**src/rtl/flash_arbiter_pkg.sv**
```systemverilog
// Shared definitions for the flash arbiter: load op codes, flash commands, FSM states.
package flash_arbiter_pkg;

    typedef enum logic [2:0] {
        MEM_LB  = 3'd0,
        MEM_LBU = 3'd1,
        MEM_LH  = 3'd2,
        MEM_LHU = 3'd3,
        MEM_LW  = 3'd4
    } mem_op_t;

    localparam logic [15:0] FLASH_CMD_READ_ARRAY = 16'h00FF;

    typedef enum logic [2:0] {
        ST_IDLE     = 3'd0,
        ST_CMD_WE   = 3'd1,
        ST_CMD_HOLD = 3'd2,
        ST_RD_LO    = 3'd3,
        ST_RD_HI    = 3'd4,
        ST_DONE     = 3'd5
    } state_t;

    typedef enum logic {
        OWN_IF  = 1'b0,
        OWN_MEM = 1'b1
    } owner_t;

    function automatic logic is_word_op(input logic [2:0] op);
        return op == MEM_LW;
    endfunction

endpackage

```
**src/rtl/flash_arbiter_if.sv**
```systemverilog
// Requester-side bundle: IF fetch port, MEM load port and the pipeline pause request.
interface flash_arbiter_if #(
    parameter int ADDR_W = 23
);
    logic              if_req_i;
    logic [ADDR_W-1:0] if_addr_i;
    logic [31:0]       if_rdata_o;
    logic              if_ack_o;

    logic              mem_req_i;
    logic [ADDR_W-1:0] mem_addr_i;
    logic [2:0]        mem_op_i;
    logic [31:0]       mem_rdata_o;
    logic              mem_ack_o;

    logic              pause_o;

    modport master (
        output if_req_i, if_addr_i, mem_req_i, mem_addr_i, mem_op_i,
        input  if_rdata_o, if_ack_o, mem_rdata_o, mem_ack_o, pause_o
    );

    modport slave (
        input  if_req_i, if_addr_i, mem_req_i, mem_addr_i, mem_op_i,
        output if_rdata_o, if_ack_o, mem_rdata_o, mem_ack_o, pause_o
    );
endinterface

```
**src/rtl/flash_load_ext.sv**
```systemverilog
// Combinational load formatter: builds a 32-bit result from two halfwords per load op.
module flash_load_ext
    import flash_arbiter_pkg::*;
(
    input  logic [2:0]  op,
    input  logic        addr0,
    input  logic [15:0] lo,
    input  logic [15:0] hi,
    output logic [31:0] data
);

    function automatic logic [31:0] ext16(input logic [15:0] h, input logic sgn);
        logic signed [15:0] hs;
        logic signed [31:0] ws;
        hs = signed'(h);
        ws = hs;
        return sgn ? unsigned'(ws) : {16'h0000, h};
    endfunction

    function automatic logic [31:0] ext8(input logic [7:0] b, input logic sgn);
        logic signed [7:0]  bs;
        logic signed [31:0] ws;
        bs = signed'(b);
        ws = bs;
        return sgn ? unsigned'(ws) : {24'h000000, b};
    endfunction

    logic [7:0] byte_sel;

    always_comb begin
        byte_sel = addr0 ? lo[15:8] : lo[7:0];
        case (op)
            MEM_LW:  data = {hi, lo};
            MEM_LH:  data = ext16(lo, 1'b1);
            MEM_LB:  data = ext8(byte_sel, 1'b1);
            MEM_LBU: data = ext8(byte_sel, 1'b0);
            // LHU and any unrecognised encoding
            default: data = ext16(lo, 1'b0);
        endcase
    end

endmodule

```
**src/rtl/flash_arbiter.sv**
```systemverilog
// Round-robin arbiter sharing the 16-bit board flash between instruction fetch and MEM loads.
module flash_arbiter
    import flash_arbiter_pkg::*;
#(
    parameter int WAIT_CYCLES = 4,
    parameter int ADDR_W      = 23
) (
    input  logic              clk,
    input  logic              rst,
    flash_arbiter_if.slave    bus,
    output logic [ADDR_W-1:0] flash_addr_o,
    output logic [15:0]       flash_wdata_o,
    output logic              flash_wdata_oe_o,
    input  logic [15:0]       flash_rdata_i,
    output logic              flash_ce_n_o,
    output logic              flash_we_n_o,
    output logic              flash_oe_n_o,
    output logic              flash_byte_n_o,
    output logic              flash_rp_n_o
);

    localparam logic [3:0] WAIT_LAST = 4'(WAIT_CYCLES - 1);

    state_t            state, state_n;
    owner_t            owner, owner_n;
    owner_t            last_grant, last_grant_n;
    logic              cmd_done, cmd_done_n;
    logic [ADDR_W-1:0] addr_q, addr_n;
    logic [2:0]        op_q, op_n;
    logic [3:0]        wait_cnt, wait_n;
    logic [15:0]       lo_q, lo_n, hi_q, hi_n;

    logic [ADDR_W-1:0] flash_addr_n;
    logic [15:0]       flash_wdata_n;
    logic              flash_wdata_oe_n, ce_n_n, we_n_n, oe_n_n;
    logic              if_ack_q, if_ack_n, mem_ack_q, mem_ack_n;
    logic [31:0]       if_rdata_q, if_rdata_n, mem_rdata_q, mem_rdata_n;

    logic              gnt_if, gnt_mem;
    logic [31:0]       ext_data;

    // On a tie the port that lost the previous grant wins.
    assign gnt_mem = bus.mem_req_i & (~bus.if_req_i | (last_grant == OWN_IF));
    assign gnt_if  = bus.if_req_i & ~gnt_mem;

    flash_load_ext u_ext (
        .op    (op_n),
        .addr0 (addr_n[0]),
        .lo    (lo_n),
        .hi    (hi_n),
        .data  (ext_data)
    );

    always_comb begin
        state_n      = state;
        owner_n      = owner;
        last_grant_n = last_grant;
        cmd_done_n   = cmd_done;
        addr_n       = addr_q;
        op_n         = op_q;
        wait_n       = wait_cnt;
        lo_n         = lo_q;
        hi_n         = hi_q;

        case (state)
            ST_IDLE: begin
                if (gnt_if | gnt_mem) begin
                    owner_n      = gnt_mem ? OWN_MEM : OWN_IF;
                    last_grant_n = owner_n;
                    addr_n       = gnt_mem ? bus.mem_addr_i : bus.if_addr_i;
                    op_n         = gnt_mem ? bus.mem_op_i : MEM_LW;
                    wait_n       = 4'd0;
                    state_n      = cmd_done ? ST_RD_LO : ST_CMD_WE;
                end
            end
            ST_CMD_WE: state_n = ST_CMD_HOLD;
            ST_CMD_HOLD: begin
                cmd_done_n = 1'b1;
                state_n    = ST_RD_LO;
            end
            ST_RD_LO: begin
                if (wait_cnt == WAIT_LAST) begin
                    lo_n    = flash_rdata_i;
                    wait_n  = 4'd0;
                    state_n = is_word_op(op_q) ? ST_RD_HI : ST_DONE;
                end else begin
                    wait_n = wait_cnt + 4'd1;
                end
            end
            ST_RD_HI: begin
                if (wait_cnt == WAIT_LAST) begin
                    hi_n    = flash_rdata_i;
                    wait_n  = 4'd0;
                    state_n = ST_DONE;
                end else begin
                    wait_n = wait_cnt + 4'd1;
                end
            end
            ST_DONE: state_n = ST_IDLE;
            default: state_n = ST_IDLE;
        endcase

        // Outputs are registered, so decode them from the state being entered.
        ce_n_n           = !(state_n inside {ST_CMD_WE, ST_CMD_HOLD, ST_RD_LO, ST_RD_HI});
        we_n_n           = !(state_n == ST_CMD_WE);
        oe_n_n           = !(state_n inside {ST_RD_LO, ST_RD_HI});
        flash_wdata_oe_n = state_n inside {ST_CMD_WE, ST_CMD_HOLD};
        flash_wdata_n    = flash_wdata_oe_n ? FLASH_CMD_READ_ARRAY : 16'h0000;

        flash_addr_n = flash_addr_o;
        if (state_n == ST_RD_LO) begin
            flash_addr_n = is_word_op(op_n) ? {addr_n[ADDR_W-1:2], 2'b00}
                                            : {addr_n[ADDR_W-1:1], 1'b0};
        end else if (state_n == ST_RD_HI) begin
            flash_addr_n = {addr_n[ADDR_W-1:2], 2'b10};
        end

        if_ack_n    = (state_n == ST_DONE) && (owner_n == OWN_IF);
        mem_ack_n   = (state_n == ST_DONE) && (owner_n == OWN_MEM);
        if_rdata_n  = if_ack_n  ? ext_data : 32'h0;
        mem_rdata_n = mem_ack_n ? ext_data : 32'h0;
    end

    always_ff @(posedge clk or negedge rst) begin
        if (!rst) begin
            state            <= ST_IDLE;
            owner            <= OWN_IF;
            last_grant       <= OWN_IF;
            cmd_done         <= 1'b0;
            addr_q           <= '0;
            op_q             <= 3'd0;
            wait_cnt         <= 4'd0;
            lo_q             <= 16'h0;
            hi_q             <= 16'h0;
            flash_addr_o     <= '0;
            flash_wdata_o    <= 16'h0;
            flash_wdata_oe_o <= 1'b0;
            flash_ce_n_o     <= 1'b1;
            flash_we_n_o     <= 1'b1;
            flash_oe_n_o     <= 1'b1;
            if_ack_q         <= 1'b0;
            mem_ack_q        <= 1'b0;
            if_rdata_q       <= 32'h0;
            mem_rdata_q      <= 32'h0;
        end else begin
            state            <= state_n;
            owner            <= owner_n;
            last_grant       <= last_grant_n;
            cmd_done         <= cmd_done_n;
            addr_q           <= addr_n;
            op_q             <= op_n;
            wait_cnt         <= wait_n;
            lo_q             <= lo_n;
            hi_q             <= hi_n;
            flash_addr_o     <= flash_addr_n;
            flash_wdata_o    <= flash_wdata_n;
            flash_wdata_oe_o <= flash_wdata_oe_n;
            flash_ce_n_o     <= ce_n_n;
            flash_we_n_o     <= we_n_n;
            flash_oe_n_o     <= oe_n_n;
            if_ack_q         <= if_ack_n;
            mem_ack_q        <= mem_ack_n;
            if_rdata_q       <= if_rdata_n;
            mem_rdata_q      <= mem_rdata_n;
        end
    end

    assign bus.if_ack_o    = if_ack_q;
    assign bus.mem_ack_o   = mem_ack_q;
    assign bus.if_rdata_o  = if_rdata_q;
    assign bus.mem_rdata_o = mem_rdata_q;
    assign bus.pause_o     = (bus.if_req_i & ~if_ack_q) | (bus.mem_req_i & ~mem_ack_q);

    assign flash_byte_n_o = 1'b1;
    assign flash_rp_n_o   = 1'b1;

endmodule

```
**src/flat_wrapper.sv**
```systemverilog
// flat-port wrapper written by rule: the top's interface ports become plain ports
module flash_arbiter_flat import flash_arbiter_pkg::*;
#(
    parameter int WAIT_CYCLES = 4,
    parameter int ADDR_W      = 23
)
  (clk, rst, flash_addr_o, flash_wdata_o, flash_wdata_oe_o, flash_rdata_i, flash_ce_n_o, flash_we_n_o, flash_oe_n_o, flash_byte_n_o, flash_rp_n_o, bus_if_req_i, bus_if_addr_i, bus_mem_req_i, bus_mem_addr_i, bus_mem_op_i, bus_if_rdata_o, bus_if_ack_o, bus_mem_rdata_o, bus_mem_ack_o, bus_pause_o);
  flash_arbiter_if #(.ADDR_W(ADDR_W)) bus_i ();
  input  logic clk;
  input  logic rst;
  output logic [ADDR_W-1:0] flash_addr_o;
  output logic [15:0] flash_wdata_o;
  output logic flash_wdata_oe_o;
  input  logic [15:0] flash_rdata_i;
  output logic flash_ce_n_o;
  output logic flash_we_n_o;
  output logic flash_oe_n_o;
  output logic flash_byte_n_o;
  output logic flash_rp_n_o;
  input wire logic [$bits(bus_i.if_req_i)-1:0] bus_if_req_i;
  input wire logic [$bits(bus_i.if_addr_i)-1:0] bus_if_addr_i;
  input wire logic [$bits(bus_i.mem_req_i)-1:0] bus_mem_req_i;
  input wire logic [$bits(bus_i.mem_addr_i)-1:0] bus_mem_addr_i;
  input wire logic [$bits(bus_i.mem_op_i)-1:0] bus_mem_op_i;
  output wire logic [$bits(bus_i.if_rdata_o)-1:0] bus_if_rdata_o;
  output wire logic [$bits(bus_i.if_ack_o)-1:0] bus_if_ack_o;
  output wire logic [$bits(bus_i.mem_rdata_o)-1:0] bus_mem_rdata_o;
  output wire logic [$bits(bus_i.mem_ack_o)-1:0] bus_mem_ack_o;
  output wire logic [$bits(bus_i.pause_o)-1:0] bus_pause_o;
  assign bus_i.if_req_i = bus_if_req_i;
  assign bus_i.if_addr_i = bus_if_addr_i;
  assign bus_i.mem_req_i = bus_mem_req_i;
  assign bus_i.mem_addr_i = bus_mem_addr_i;
  assign bus_i.mem_op_i = bus_mem_op_i;
  assign bus_if_rdata_o = bus_i.if_rdata_o;
  assign bus_if_ack_o = bus_i.if_ack_o;
  assign bus_mem_rdata_o = bus_i.mem_rdata_o;
  assign bus_mem_ack_o = bus_i.mem_ack_o;
  assign bus_pause_o = bus_i.pause_o;
  flash_arbiter #(.WAIT_CYCLES(WAIT_CYCLES), .ADDR_W(ADDR_W)) u_core (.clk(clk), .rst(rst), .bus(bus_i), .flash_addr_o(flash_addr_o), .flash_wdata_o(flash_wdata_o), .flash_wdata_oe_o(flash_wdata_oe_o), .flash_rdata_i(flash_rdata_i), .flash_ce_n_o(flash_ce_n_o), .flash_we_n_o(flash_we_n_o), .flash_oe_n_o(flash_oe_n_o), .flash_byte_n_o(flash_byte_n_o), .flash_rp_n_o(flash_rp_n_o));
endmodule
```
**config.mk**
```make
export PLATFORM = ihp-sg13g2
export DESIGN_NAME = flash_arbiter_flat
export DESIGN_NICKNAME = d
export VERILOG_FILES = /design/src/rtl/flash_arbiter_pkg.sv /design/src/rtl/flash_arbiter_if.sv /design/src/rtl/flash_load_ext.sv /design/src/rtl/flash_arbiter.sv /design/src/flat_wrapper.sv
export SDC_FILE = /design/constraint.sdc
export NUM_CORES = 1
export LEC_CHECK = 0
export ABC_CLOCK_PERIOD_IN_PS = 3150
export BUFFER_PORTS_ARGS = -buffer_cell sg13g2_buf_2
export CAP_MARGIN = 20
export CELL_PAD_IN_SITES_DETAIL_PLACEMENT = 0
export CELL_PAD_IN_SITES_GLOBAL_PLACEMENT = 1
export CORE_ASPECT_RATIO = 0.75
export CORE_MARGIN = 35
export CORE_UTILIZATION = 48
export CTS_CLUSTER_SIZE = 5
export DETAILED_ROUTE_END_ITERATION = 6
export PLACE_DENSITY = 0.95
export REMOVE_ABC_BUFFERS = 1
export SLEW_MARGIN = 20
export SYNTH_ARGS = -nofsm -noshare
export SYNTH_HDL_FRONTEND = slang
export SYNTH_SLANG_ARGS = --single-unit
```
**constraint.sdc**
```tcl
create_clock -name clk -period 3.15 [get_ports clk]
set_input_delay 0.1575 -clock clk [delete_from_list [all_inputs] [get_ports clk]]
set_output_delay 0.1575 -clock clk [all_outputs]
set_load 0.005 [all_outputs]
```
==> results of run 1 <==
[cell type report]
type / count / area [um^2] / share of cell area [%]
Sequential cell: 160 / 7838 / 50.24
Tie cell: 11 / 79.83 / 0.5117
Clock buffer: 49 / 1504 / 9.641
Multi-Input combinational cell: 294 / 3781 / 24.24
Inverter: 21 / 119.8 / 0.7675
Timing Repair Buffer: 249 / 2279 / 14.61
[registers in the layout, summed over array words and instances, names as in the netlist, 3 cells and up]
register                cells
u_core.state                3
u_core.lo_q                16
u_core.hi_q                16
u_core.op_q                 3
u_core.bus.if_rdata_o      32
u_core.bus.mem_rdata_o     32
u_core.addr_q              23
u_core.wait_cnt             4
u_core.flash_addr_o        22
[worst max-delay path: stages (launching register included)]
cell and delay [ns]:
dfrbpq_1 0.20, nand3b_1 0.18, nor4_2 0.18, buf_1 0.25, mux2_2 0.24, and2_2 0.11
a221oi_1 0.14, nand2b_2 0.19, buf_2 0.19, buf_1 0.24, a21oi_2 0.10
[cell families (layout without fill, tap and decap cells)]
kind of cell	count (synthesis)	in the layout	synth area share, %
DFF	160	160	63.23
and+or+nand+nor	111	111	7.889
muxes	103	103	15.11
AOI/OAI and AO/OA	78	78	7.273
buffers and inverters	71	319	6.148
other	2	11	0.1171
xor gates and xnor gates	2	2	0.2342
[what timing repair did]
item	in CTS	in global routing
endpoints found under the setup margin	0	0
hold buffers	6	12
hold endpoints to repair	7	19
[cells in the final DEF, fill, tap and decap left out, types with 12 or more instances in the layout]
cell type,n
a21oi_1,27
a21oi_2,31
and2_1,12
buf_1,61
buf_16,16
buf_2,170
buf_8,33
dfrbpq_1,160
dlygate4sd3_1,18
inv_1,18
mux2_1,101
nand2_1,36
nor2_1,18
nor2b_1,12
[routing by layer]
metal	share of wire, %	global-route usage, %	wire (um)
Metal5	0	0	0
Metal3	41	10.17	11590
Metal4	1.6	0	449
Metal2	57	17.62	16030
[power by group through the flow]
stage / sequential, mW / clock (mW) / combinational, mW
after floorplan: 3.59 / 0 / 1.02
after global placement: 3.59 / 0 / 1.51
after detailed placement: 3.61 / 0 / 1.57
after CTS: 3.59 / 2.18 / 1.60
after global routing: 3.62 / 2.27 / 1.75
final: 3.59 / 2.16 / 1.60
[per-stage QoR]
| stage | util (%) | hold WS, ns | worst slack (ns) |
|---|---|---|---|
| global route | 61.88 | 0.06882 | 0.8628 |
| floorplan | - | 0.2545 | 0.6917 |
| detailed placement | 54.75 | 0.2822 | 1.005 |
| global placement | 54.75 | 0.2828 | 1.100 |
| finish | 61.88 | 0.08166 | 1.006 |
| CTS | 61.10 | 0.0005679 | 0.9909 |
[path summary, 6_finish.rpt]
check	startpoint	end	slack, ns	cells past startpoint
setup / recovery	u_core.state[1]	u_core.bus.if_rdata_o[28]	1.01	10
hold / removal	flash_rdata_i[15]	u_core.hi_q[15]	0.08	3
hold reg to reg	u_core.flash_addr_o[1]	u_core.flash_addr_o[1]	0.29	2
setup reg to reg	u_core.state[1]	u_core.bus.if_rdata_o[28]	1.01	10
max in group asynchronous	rst	u_core.addr_q[19]	1.86	6
min in group asynchronous	rst	u_core.bus.mem_rdata_o[8]	0.39	2
==> impl_metrics.json, run 1 <==
{
  "vias": 4746,
  "drv_fanout": 1,
  "clock_latency_ns": 0.37,
  "clk_pin_slew_worst_paths_ns": 0.03,
  "drtPass1Iterations": 4,
  "die_x_um": 255.6,
  "cp-end-kind": "flop",
  "nets": 855,
  "place_congestion": 0.5740,
  "final_area_mm2": 0.01560,
  "cts_tree": "built",
  "synth.avg_cell_area_um2": 23.52,
  "antenna_cells": 0,
  "outcome": "finished, violations left",
  "crit_path_start_kind": "flop",
  "gr-total-overflow": 0,
  "maxSlewViolCount": 0,
  "netlist_instances": 527,
  "route.detailed.drc": 0,
  "synthesis.area_mm2": 0.01240,
  "violations": "fanout limit",
  "io-pin-count": 181,
  "instances_no_fill": 784,
  "fin_crit_sh_pct": 68.06,
  "initialDrtViolationCount": 391,
  "period_needed_ns": 2.144,
  "cts_buffers": 49,
  "path_class": "reg -> reg",
  "routed_wl_mm": 28.06,
  "cts_root_buf": "buf_8",
  "synth_top_cells_by_count": "dfrbpq_1 (160), mux2_1 (101), nand2_1 (36)",
  "setup-tns-final_ns": 0,
  "clock_sinks": 160,
  "ys_warn_count": 1,
  "drive_gt1_share_pct": 33.42,
  "dieArea_mm2": 0.05346,
  "dpl_cell_area_mm2": 0.01380,
  "power.switching_mw": 1.623,
  "dpl.cell_count": 717,
  "h-tree-depth": 5,
  "synth_flop_cell": "dfrbpq_1",
  "report.final.setup_viol": 0,
  "leakagePower_nw": 739.5,
  "core-area_mm2": 0.02521,
  "dp_hpwl_mm": 21.92,
  "viasPerCell": 6.054,
  "placement.io_buffers": 169,
  "grt_pass1_vias": 4991,
  "post_cts_resized": 0,
  "intPower_mw": 5.726,
  "power_density_mw_per_mm2": 471.1,
  "rows": 36,
  "timing.slew.headroom_pct": 82.02,
  "grt_pass1_wl_mm": 40.52,
  "p_comb_share_pct": 21.7,
  "hold_path.class": "in -> reg",
  "path_max_fanout": 8,
  "cts_setup_buffers": 0,
  "hold_viol": 0,
  "wl_per_cell_um": 35.79,
  "ys_seq_area_share_pct": 63.23,
  "final.setup_skew_ns": 0.009092,
  "cp.required_ns": 3.39,
  "rsz0062_at_grt": "no",
  "timing.fmax_mhz": 466.5,
  "grt_max_degree": 17,
  "maxCapViolCount": 0,
  "taps": 0,
  "total_power_mw": 7.350,
  "antenna_found_initial": 0,
  "clock_path_buffers": 3,
  "vdd_drop_max_mv": 13.13,
  "grt_usage_pct": 6.770,
  "start_util_pct": 49.17,
  "die_h_um": 209.2,
  "fill_cells": 1148,
  "synth_seq_cells": 160,
  "ant_nets": 0,
  "synth_top_cell_area_share_pct": 63.23,
  "synth_top_cell_by_area": "dfrbpq_1",
  "yosysMostFrequentCell": "dfrbpq_1",
  "ys_types": 39,
  "areaGrowthSynthToFinish_pct": 25.86,
  "tightest_slew_ns": 0.4508,
  "yosys-top-cells-area": "dfrbpq_1 (63%), mux2_1 (15%), a21oi_2 (3.6%)",
  "clock_power_share_pct": 29.4,
  "p_seq_share_pct": 48.8,
  "critPathArrivalTime_ns": 2.38,
  "swShare_pct": 22.09
}
Power figures use the tool's default switching activity.
==> run 2: changes to the inputs <==
--- a/config.mk
+++ b/config.mk
@@ -5,17 +5,18 @@
 export SDC_FILE = /design/constraint.sdc
 export NUM_CORES = 1
 export LEC_CHECK = 0
-export ABC_CLOCK_PERIOD_IN_PS = 3150
+export ABC_AREA = 1
+export ABC_CLOCK_PERIOD_IN_PS = 2100
 export BUFFER_PORTS_ARGS = -buffer_cell sg13g2_buf_2
 export CAP_MARGIN = 20
 export CELL_PAD_IN_SITES_DETAIL_PLACEMENT = 0
 export CELL_PAD_IN_SITES_GLOBAL_PLACEMENT = 1
 export CORE_ASPECT_RATIO = 0.75
 export CORE_MARGIN = 35
-export CORE_UTILIZATION = 48
+export CORE_UTILIZATION = 43
 export CTS_CLUSTER_SIZE = 5
 export DETAILED_ROUTE_END_ITERATION = 6
-export PLACE_DENSITY = 0.95
+export PLACE_DENSITY = 0.89
 export REMOVE_ABC_BUFFERS = 1
 export SLEW_MARGIN = 20
 export SYNTH_ARGS = -nofsm -noshare
==> constraint.sdc (replaced) <==
create_clock -name clk -period 2.1 [get_ports clk]
set_input_delay 0.105 -clock clk [delete_from_list [all_inputs] [get_ports clk]]
set_output_delay 0.105 -clock clk [all_outputs]
set_load 0.005 [all_outputs]
==> run 2 against run 1 <==
Compared with the run above: the flow still finishes with violations (fanout limit); critical path type unchanged; utilization fell by 2.7 points; non-clock buffer count up 39; register-to-register slack worse by 0.78 ns; clock skew down 0.00063 ns; highest routed layer unchanged; combinational power is 77% higher; cell count increased by 19%; synthesized area is 2.3% lower.
==> impl_metrics.json, run 2 <==
{
  "wl_per_cell_um": 31.42,
  "ant_nets": 0,
  "cp_common_cell": "buf_1",
  "drv_fanout": 1,
  "place_congestion": 0.5955,
  "taps": 0,
  "final_area_mm2": 0.01600,
  "final.setup_skew_ns": 0.008457,
  "timing.slew.headroom_pct": 84.65,
  "crit_buf_inv": 5,
  "placement.io_buffers": 169,
  "initialDrtViolationCount": 141,
  "ys_seq_area_share_pct": 64.73,
  "critPathMaxStageDelay_ns": 0.43,
  "cts_tree": "built",
  "vias": 5159,
  "rows": 37,
  "period_needed_ns": 1.869,
  "rsz0062_at_grt": "no",
  "cp-end-kind": "flop",
  "yosysMostFrequentCell": "dfrbpq_1",
  "die_h_um": 215.3,
  "die_x_um": 263.8,
  "setup-tns-final_ns": 0,
  "synth_flop_cell": "dfrbpq_1",
  "final_common_cell": "buf_2",
  "route.detailed.drc": 0,
  "synth_top_cells_by_count": "dfrbpq_1 (160), inv_1 (76), nand2_1 (56)",
  "start_util_pct": 44.77,
  "grt_usage_pct": 6.761,
  "maxSlewViolCount": 0,
  "r2r_start": "u_core.state[1]",
  "timing.fmax_mhz": 535.1,
  "cp.required_ns": 2.34,
  "routed_wl_mm": 29.32,
  "report.final.setup_viol": 0,
  "clk_pin_slew_worst_paths_ns": 0.03,
  "h-tree-depth": 5,
  "power_density_mw_per_mm2": 719.4,
  "nets": 1004,
  "reg2reg_depth": 9,
  "cp_cell_sequence": "nor3_1 > nand2b_1 > buf_1 > buf_1 > buf_1 > buf_1 > a21oi_1 > a22oi_1 > dlygate4sd3_1",
  "dieArea_mm2": 0.05680,
  "dpl_cell_area_mm2": 0.01374,
  "outcome": "finished, violations left",
  "critPathArrivalTime_ns": 2.11,
  "tightest_slew_ns": 0.3850,
  "slowest_stage": "dlygate4sd3_1",
  "synth_seq_cells": 160,
  "final_cell_mix": "buf_2 (173), dfrbpq_1 (160), inv_1 (76)",
  "hold_viol": 0,
  "yosys-top-cells-area": "dfrbpq_1 (65%), a22oi_1 (4.1%), nor2b_1 (3.7%)",
  "post_cts_resized": 0,
  "grt_max_degree": 17,
  "synthesis.area_mm2": 0.01211,
  "maxCapViolCount": 0,
  "whs_endpoint": "u_core.hi_q[15]",
  "antenna_cells": 0,
  "netlist_instances": 638,
  "drive_gt1_share_pct": 26.47,
  "violations": "fanout limit",
  "areaGrowthSynthToFinish_pct": 32.11,
  "io-pin-count": 181,
  "critical_path_depth": 9,
  "reg2reg_to": "u_core.addr_q[2]",
  "leakagePower_nw": 819.4,
  "path_class": "reg -> reg",
  "dp_hpwl_mm": 22.84,
  "cts_buffers": 49,
  "ys_warn_count": 1,
  "crit_path_start_kind": "flop",
  "drtPass1Iterations": 4,
  "viasPerCell": 5.529,
  "grt_pass1_wl_mm": 42.83,
  "cts_root_buf": "buf_8",
  "min_path_cells": 5,
  "antenna_found_initial": 0,
  "hp-start": "flash_rdata_i[15]",
  "path_max_fanout": 8,
  "vdd_drop_max_mv": 16.09,
  "critPathTopFamily": "buffers and inverters",
  "grt_pass1_vias": 5695,
  "clock_path_buffers": 3,
  "r2r_setup_slack_ns": 0.23,
  "hold_path.class": "in -> reg",
  "fin_crit_sh_pct": 88.99,
  "core-area_mm2": 0.02705,
  "ys_types": 29,
  "clock_latency_ns": 0.37,
  "synth_top_cell_by_area": "dfrbpq_1",
  "clock_sinks": 160,
  "synth_top_cell_area_share_pct": 64.73,
  "synth.avg_cell_area_um2": 18.98,
  "gr-total-overflow": 0
}
==> run 2: cell count changes after synthesis, moves of 9 or more <==
| cell | delta |
|---|---|
| inv_1 | +58 |
| o21ai_1 | +9 |
| nor2_1 | +18 |
| nand2_1 | +20 |
| a22oi_1 | +41 |
| a21oi_2 | -31 |
| mux2_1 | -80 |
| nor2_2 | +12 |
| and2_1 | -10 |
| nor2b_1 | +38 |
| a21oi_1 | +12 |
| nor3_1 | +33 |
| buf_1 | +9 |
==> run 2: worst max-delay path by stage <==
stage,from,end,slack (ns)
after CTS,u_core.state[1],u_core.addr_q[11],0.24
after global placement,u_core.state[2],u_core.bus.if_rdata_o[27],0.42
after detailed placement,u_core.state[2],u_core.bus.if_rdata_o[10],0.35
final,u_core.state[1],u_core.addr_q[2],0.23
after floorplan,u_core.state[2],u_core.flash_addr_o[10],-0.10
after global routing,u_core.state[1],u_core.addr_q[2],0.03
==> run 2: metrics by stage <==
stage          setup WS, ns  total power [mW]  instances  hold slack (ns)  utilization (%)
3_3_place_gp         0.4178             7.872        838           0.2846            50.80
3_5_place_dp         0.3480             7.941        838           0.2767            50.80
5_1_grt             0.03128             12.05        933          0.03657            59.14
6_report             0.2312             11.51        933          0.02375            59.14
2_1_floorplan       -0.1013             7.005        596           0.2020                -
4_1_cts              0.2406             11.54        933          0.01107            59.14
==> run 2: final cells by class <==
class	count	area (um^2)
Timing Repair Buffer	288	2821
Multi-Input combinational cell	344	3299
Clock buffer	49	1504
Sequential cell	160	7838
Fill cell	1358	11060
Tie cell	11	79.83
Inverter	81	457.2
==> run 2: tightest hold or removal path, cell delays in order <==
cell and delay, ns:
buf_2 0.06, inv_1 0.04, nor3_1 0.05, a21oi_1 0.06, inv_1 0.04
==> run 2: logic make-up (layout without fill, tap and decap cells) <==
group,count (synthesis),in the layout,synth area share [%]
AND/OR/NAND/NOR,216,216,15.33
AO/OA/AOI/OAI,107,107,8.751
buffers and inverters,132,418,7.926
other,2,11,0.1199
multiplexers,21,21,3.147
flip-flops,160,160,64.73
==> run 2: timing repair <==
item                                    in CTS  in global routing
hold buffers                                46                  0
endpoints found under the hold margin       26                  0
setup buffers                                0                  0
endpoints found under the setup margin       0                  0
==> run 2: routing by layer <==
metal	wire length (um)	track usage [%]	vias to the layer above
Metal3	14620	12.27	39
Metal2	14570	15.02	2345
Metal5	0	0	-
Metal1	-	-	2775
Metal4	135	0	0
==> run 2: report_power, final <==
part,switching [mW],internal (mW)
clock,1.00,2.26
combinational,1.50,1.33
sequential,0.191,5.23
==> run 3: changes to the inputs <==
--- a/config.mk
+++ b/config.mk
@@ -5,18 +5,17 @@
 export SDC_FILE = /design/constraint.sdc
 export NUM_CORES = 1
 export LEC_CHECK = 0
-export ABC_AREA = 1
-export ABC_CLOCK_PERIOD_IN_PS = 2100
+export ABC_CLOCK_PERIOD_IN_PS = 1550
 export BUFFER_PORTS_ARGS = -buffer_cell sg13g2_buf_2
 export CAP_MARGIN = 20
 export CELL_PAD_IN_SITES_DETAIL_PLACEMENT = 0
 export CELL_PAD_IN_SITES_GLOBAL_PLACEMENT = 1
 export CORE_ASPECT_RATIO = 0.75
 export CORE_MARGIN = 35
-export CORE_UTILIZATION = 43
+export CORE_UTILIZATION = 40
 export CTS_CLUSTER_SIZE = 5
 export DETAILED_ROUTE_END_ITERATION = 6
-export PLACE_DENSITY = 0.89
+export PLACE_DENSITY = 0.85
 export REMOVE_ABC_BUFFERS = 1
 export SLEW_MARGIN = 20
 export SYNTH_ARGS = -nofsm -noshare
==> constraint.sdc (replaced) <==
create_clock -name clk -period 1.55 [get_ports clk]
set_input_delay 0.0775 -clock clk [delete_from_list [all_inputs] [get_ports clk]]
set_output_delay 0.0775 -clock clk [all_outputs]
set_load 0.005 [all_outputs]
==> run 3 against run 2 <==
Compared with the run above: the run ends with fanout limit, setup timing unresolved; non-clock buffer count grew 25; combinational power increased by 40%; global-route usage fell by 0.41 points; clock skew is 0.0035 ns higher; critical path depth rose by 1; flip-flop and latch count unchanged; via count decreased by 4.2%; cell area up 3.2%; register-to-register slack worse by 0.25 ns; sequential share of layout area decreased by 1.5 points; critical path type unchanged; largest cell class unchanged; largest power group unchanged.
==> impl_metrics.json, run 3 (synthesized netlist as in run 1, its figures left out) <==
{
  "timing.slew.headroom_pct": 88.22,
  "vias": 4942,
  "route.detailed.drc": 0,
  "timing.fmax_mhz": 636.7,
  "dieArea_mm2": 0.06079,
  "outcome": "finished, violations left",
  "dr_wl_metal4_um": 378,
  "gr-total-overflow": 0,
  "dp_hpwl_mm": 23.41,
  "placement.io_buffers": 169,
  "final_common_cell": "buf_2",
  "start_util_pct": 41.41,
  "p_seq_share_pct": 46.5,
  "clock_latency_ns": 0.37,
  "cts_buffers": 49,
  "maxSlewViolCount": 0,
  "die_h_um": 222.5,
  "antenna_found_initial": 0,
  "drv_fanout": 1,
  "swShare_pct": 22.13,
  "hold_viol": 0,
  "dpl_cell_area_mm2": 0.01427,
  "leakagePower_nw": 987.8,
  "clock_power_share_pct": 28.2,
  "cts_root_buf": "buf_8",
  "routed_wl_mm": 30.01,
  "cp_cell_sequence": "nand3b_1 > nor4_2 > mux2_2 > and2_2 > buf_1 > a221oi_1 > nand2b_2 > buf_8 > buf_4 > a21oi_2",
  "place_congestion": 0.5485,
  "metal2Wirelength_mm": 17.77,
  "crit_path_start_kind": "flop",
  "final.setup_skew_ns": 0.01194,
  "drtPass1Iterations": 4,
  "hold_path.class": "in -> reg",
  "clock_path_buffers": 3,
  "wl_per_cell_um": 35.39,
  "report.final.setup_viol": 23,
  "intPower_mw": 12.17,
  "cp.required_ns": 1.80,
  "power_density_mw_per_mm2": 946.9,
  "maxCapViolCount": 0,
  "areaGrowthSynthToFinish_pct": 33.20,
  "grt_usage_pct": 6.347,
  "rows": 39,
  "cp-end-kind": "flop",
  "period_needed_ns": 1.570,
  "grt_pass1_wl_mm": 42.57,
  "path_class": "reg -> reg",
  "tightest_slew_ns": 0.2953,
  "antenna_cells": 0,
  "critPathArrivalTime_ns": 1.82,
  "final_area_mm2": 0.01651,
  "fin_crit_sh_pct": 101.3,
  "slowest_stage": "mux2_2",
  "drive_gt1_share_pct": 37.38,
  "cts_tree": "built",
  "path_max_fanout": 7,
  "violations": "fanout limit, setup timing",
  "final_cell_mix": "buf_2 (194), dfrbpq_1 (159), mux2_1 (101)",
  "critPathMaxStageDelay_ns": 0.23,
  "grt_max_degree": 17,
  "nets": 919,
  "h-tree-depth": 5,
  "vdd_drop_max_mv": 11.07,
  "clock_sinks": 160,
  "io-pin-count": 181,
  "layout_setup_ws_ns": -0.02050,
  "viasPerCell": 5.828,
  "p_comb_share_pct": 25.4,
  "die_x_um": 273.3,
  "metal3RoutedLength_mm": 11.86,
  "core-area_mm2": 0.02993,
  "clk_pin_slew_worst_paths_ns": 0.03,
  "taps": 0,
  "initialDrtViolationCount": 248,
  "grt_pass1_vias": 5333,
  "dpl_worst_slack_ns": -0.07759,
  "ant_nets": 0,
  "power.switching_mw": 3.460,
  "rsz0062_at_grt": "yes"
}
-- run 3: cell types whose count changed in the layout (fill, tap and decap cells not counted), moves of 22 or more --
cell     before  now
nor2_1       36   14
mux2_1       21  101
nor2b_1      50   12
nor3_1       37    3
a22oi_1      46    5
a21oi_2       0   32
inv_1        76   18
-- run 3: cell type report --
cell class                 count  area (um^2)
multi-input combinational    294         3832
timing repair buffer         313         3132
sequential                   160         7840
clock buffer                  49         1504
inverter                      21        123.4
fill                        1512        13420
tie                           11        79.83
-- run 3: metal layers --
layer,part of all wire (%),vias up,track usage (%)
Metal3,40,83,9.287
Metal2,59,2322,16.77
Metal5,0,-,0
Metal1,-,2537,-
Metal4,1.3,0,0.1353
-- run 3: power by group through the flow --
stage / clock, mW / combinational [mW] / sequential [mW]
after floorplan: 0 / 2.07 / 7.29
final: 4.40 / 3.97 / 7.27
after global routing: 4.61 / 4.31 / 7.32
after detailed placement: 0 / 3.50 / 7.32
after global placement: 0 / 3.42 / 7.29
after CTS: 4.44 / 3.70 / 7.28
-- run 3: worst max-delay path, delay by kind of cell, from the launching register on --
kind            cells  cell delay, ns
simple gates        4            0.59
flops               1            0.17
mux                 1            0.23
buf+inv             3            0.28
compound gates      2            0.18
-- run 3: what timing repair did --
item / 4_1_cts / 5_1_grt
hold buffers: 25 / 0
setup buffers: 7 / 8
gates resized for setup: 10 / 29
endpoints found under the hold margin: 36 / 0
pin swaps: 3 / 5
setup endpoints to repair: 68 / 80
-- run 3: metrics by stage --
stage          TNS, ns  hold WS (ns)  total power, mW  std cells  utilization (%)
2_1_floorplan   -67.50        0.1745            9.356        486                -
3_3_place_gp   -0.3620        0.2790            10.70        759            47.69
3_5_place_dp    -1.803        0.2839            10.82        759            47.69
4_1_cts              0     0.0001093            15.42        840            54.46
5_1_grt         -2.588       0.01106            16.25        848            55.16
6_report       -0.2433       0.01263            15.63        848            55.16
-- run 3: path summary, 6_finish.rpt --
check	cells past startpoint	startpoint	slack (ns)	to
worst max-delay path	10	u_core.state[2]	-0.02	u_core.bus.mem_rdata_o[25]
worst min-delay path	3	bus_if_addr_i[22]	0.01	u_core.addr_q[22]
worst max register to register	10	u_core.state[2]	-0.02	u_core.bus.mem_rdata_o[25]
worst min register to register	2	u_core.flash_addr_o[1]	0.29	u_core.flash_addr_o[1]
max in group asynchronous	4	rst	1.01	u_core.flash_addr_o[20]
min in group asynchronous	2	rst	0.08	u_core.lo_q[6]
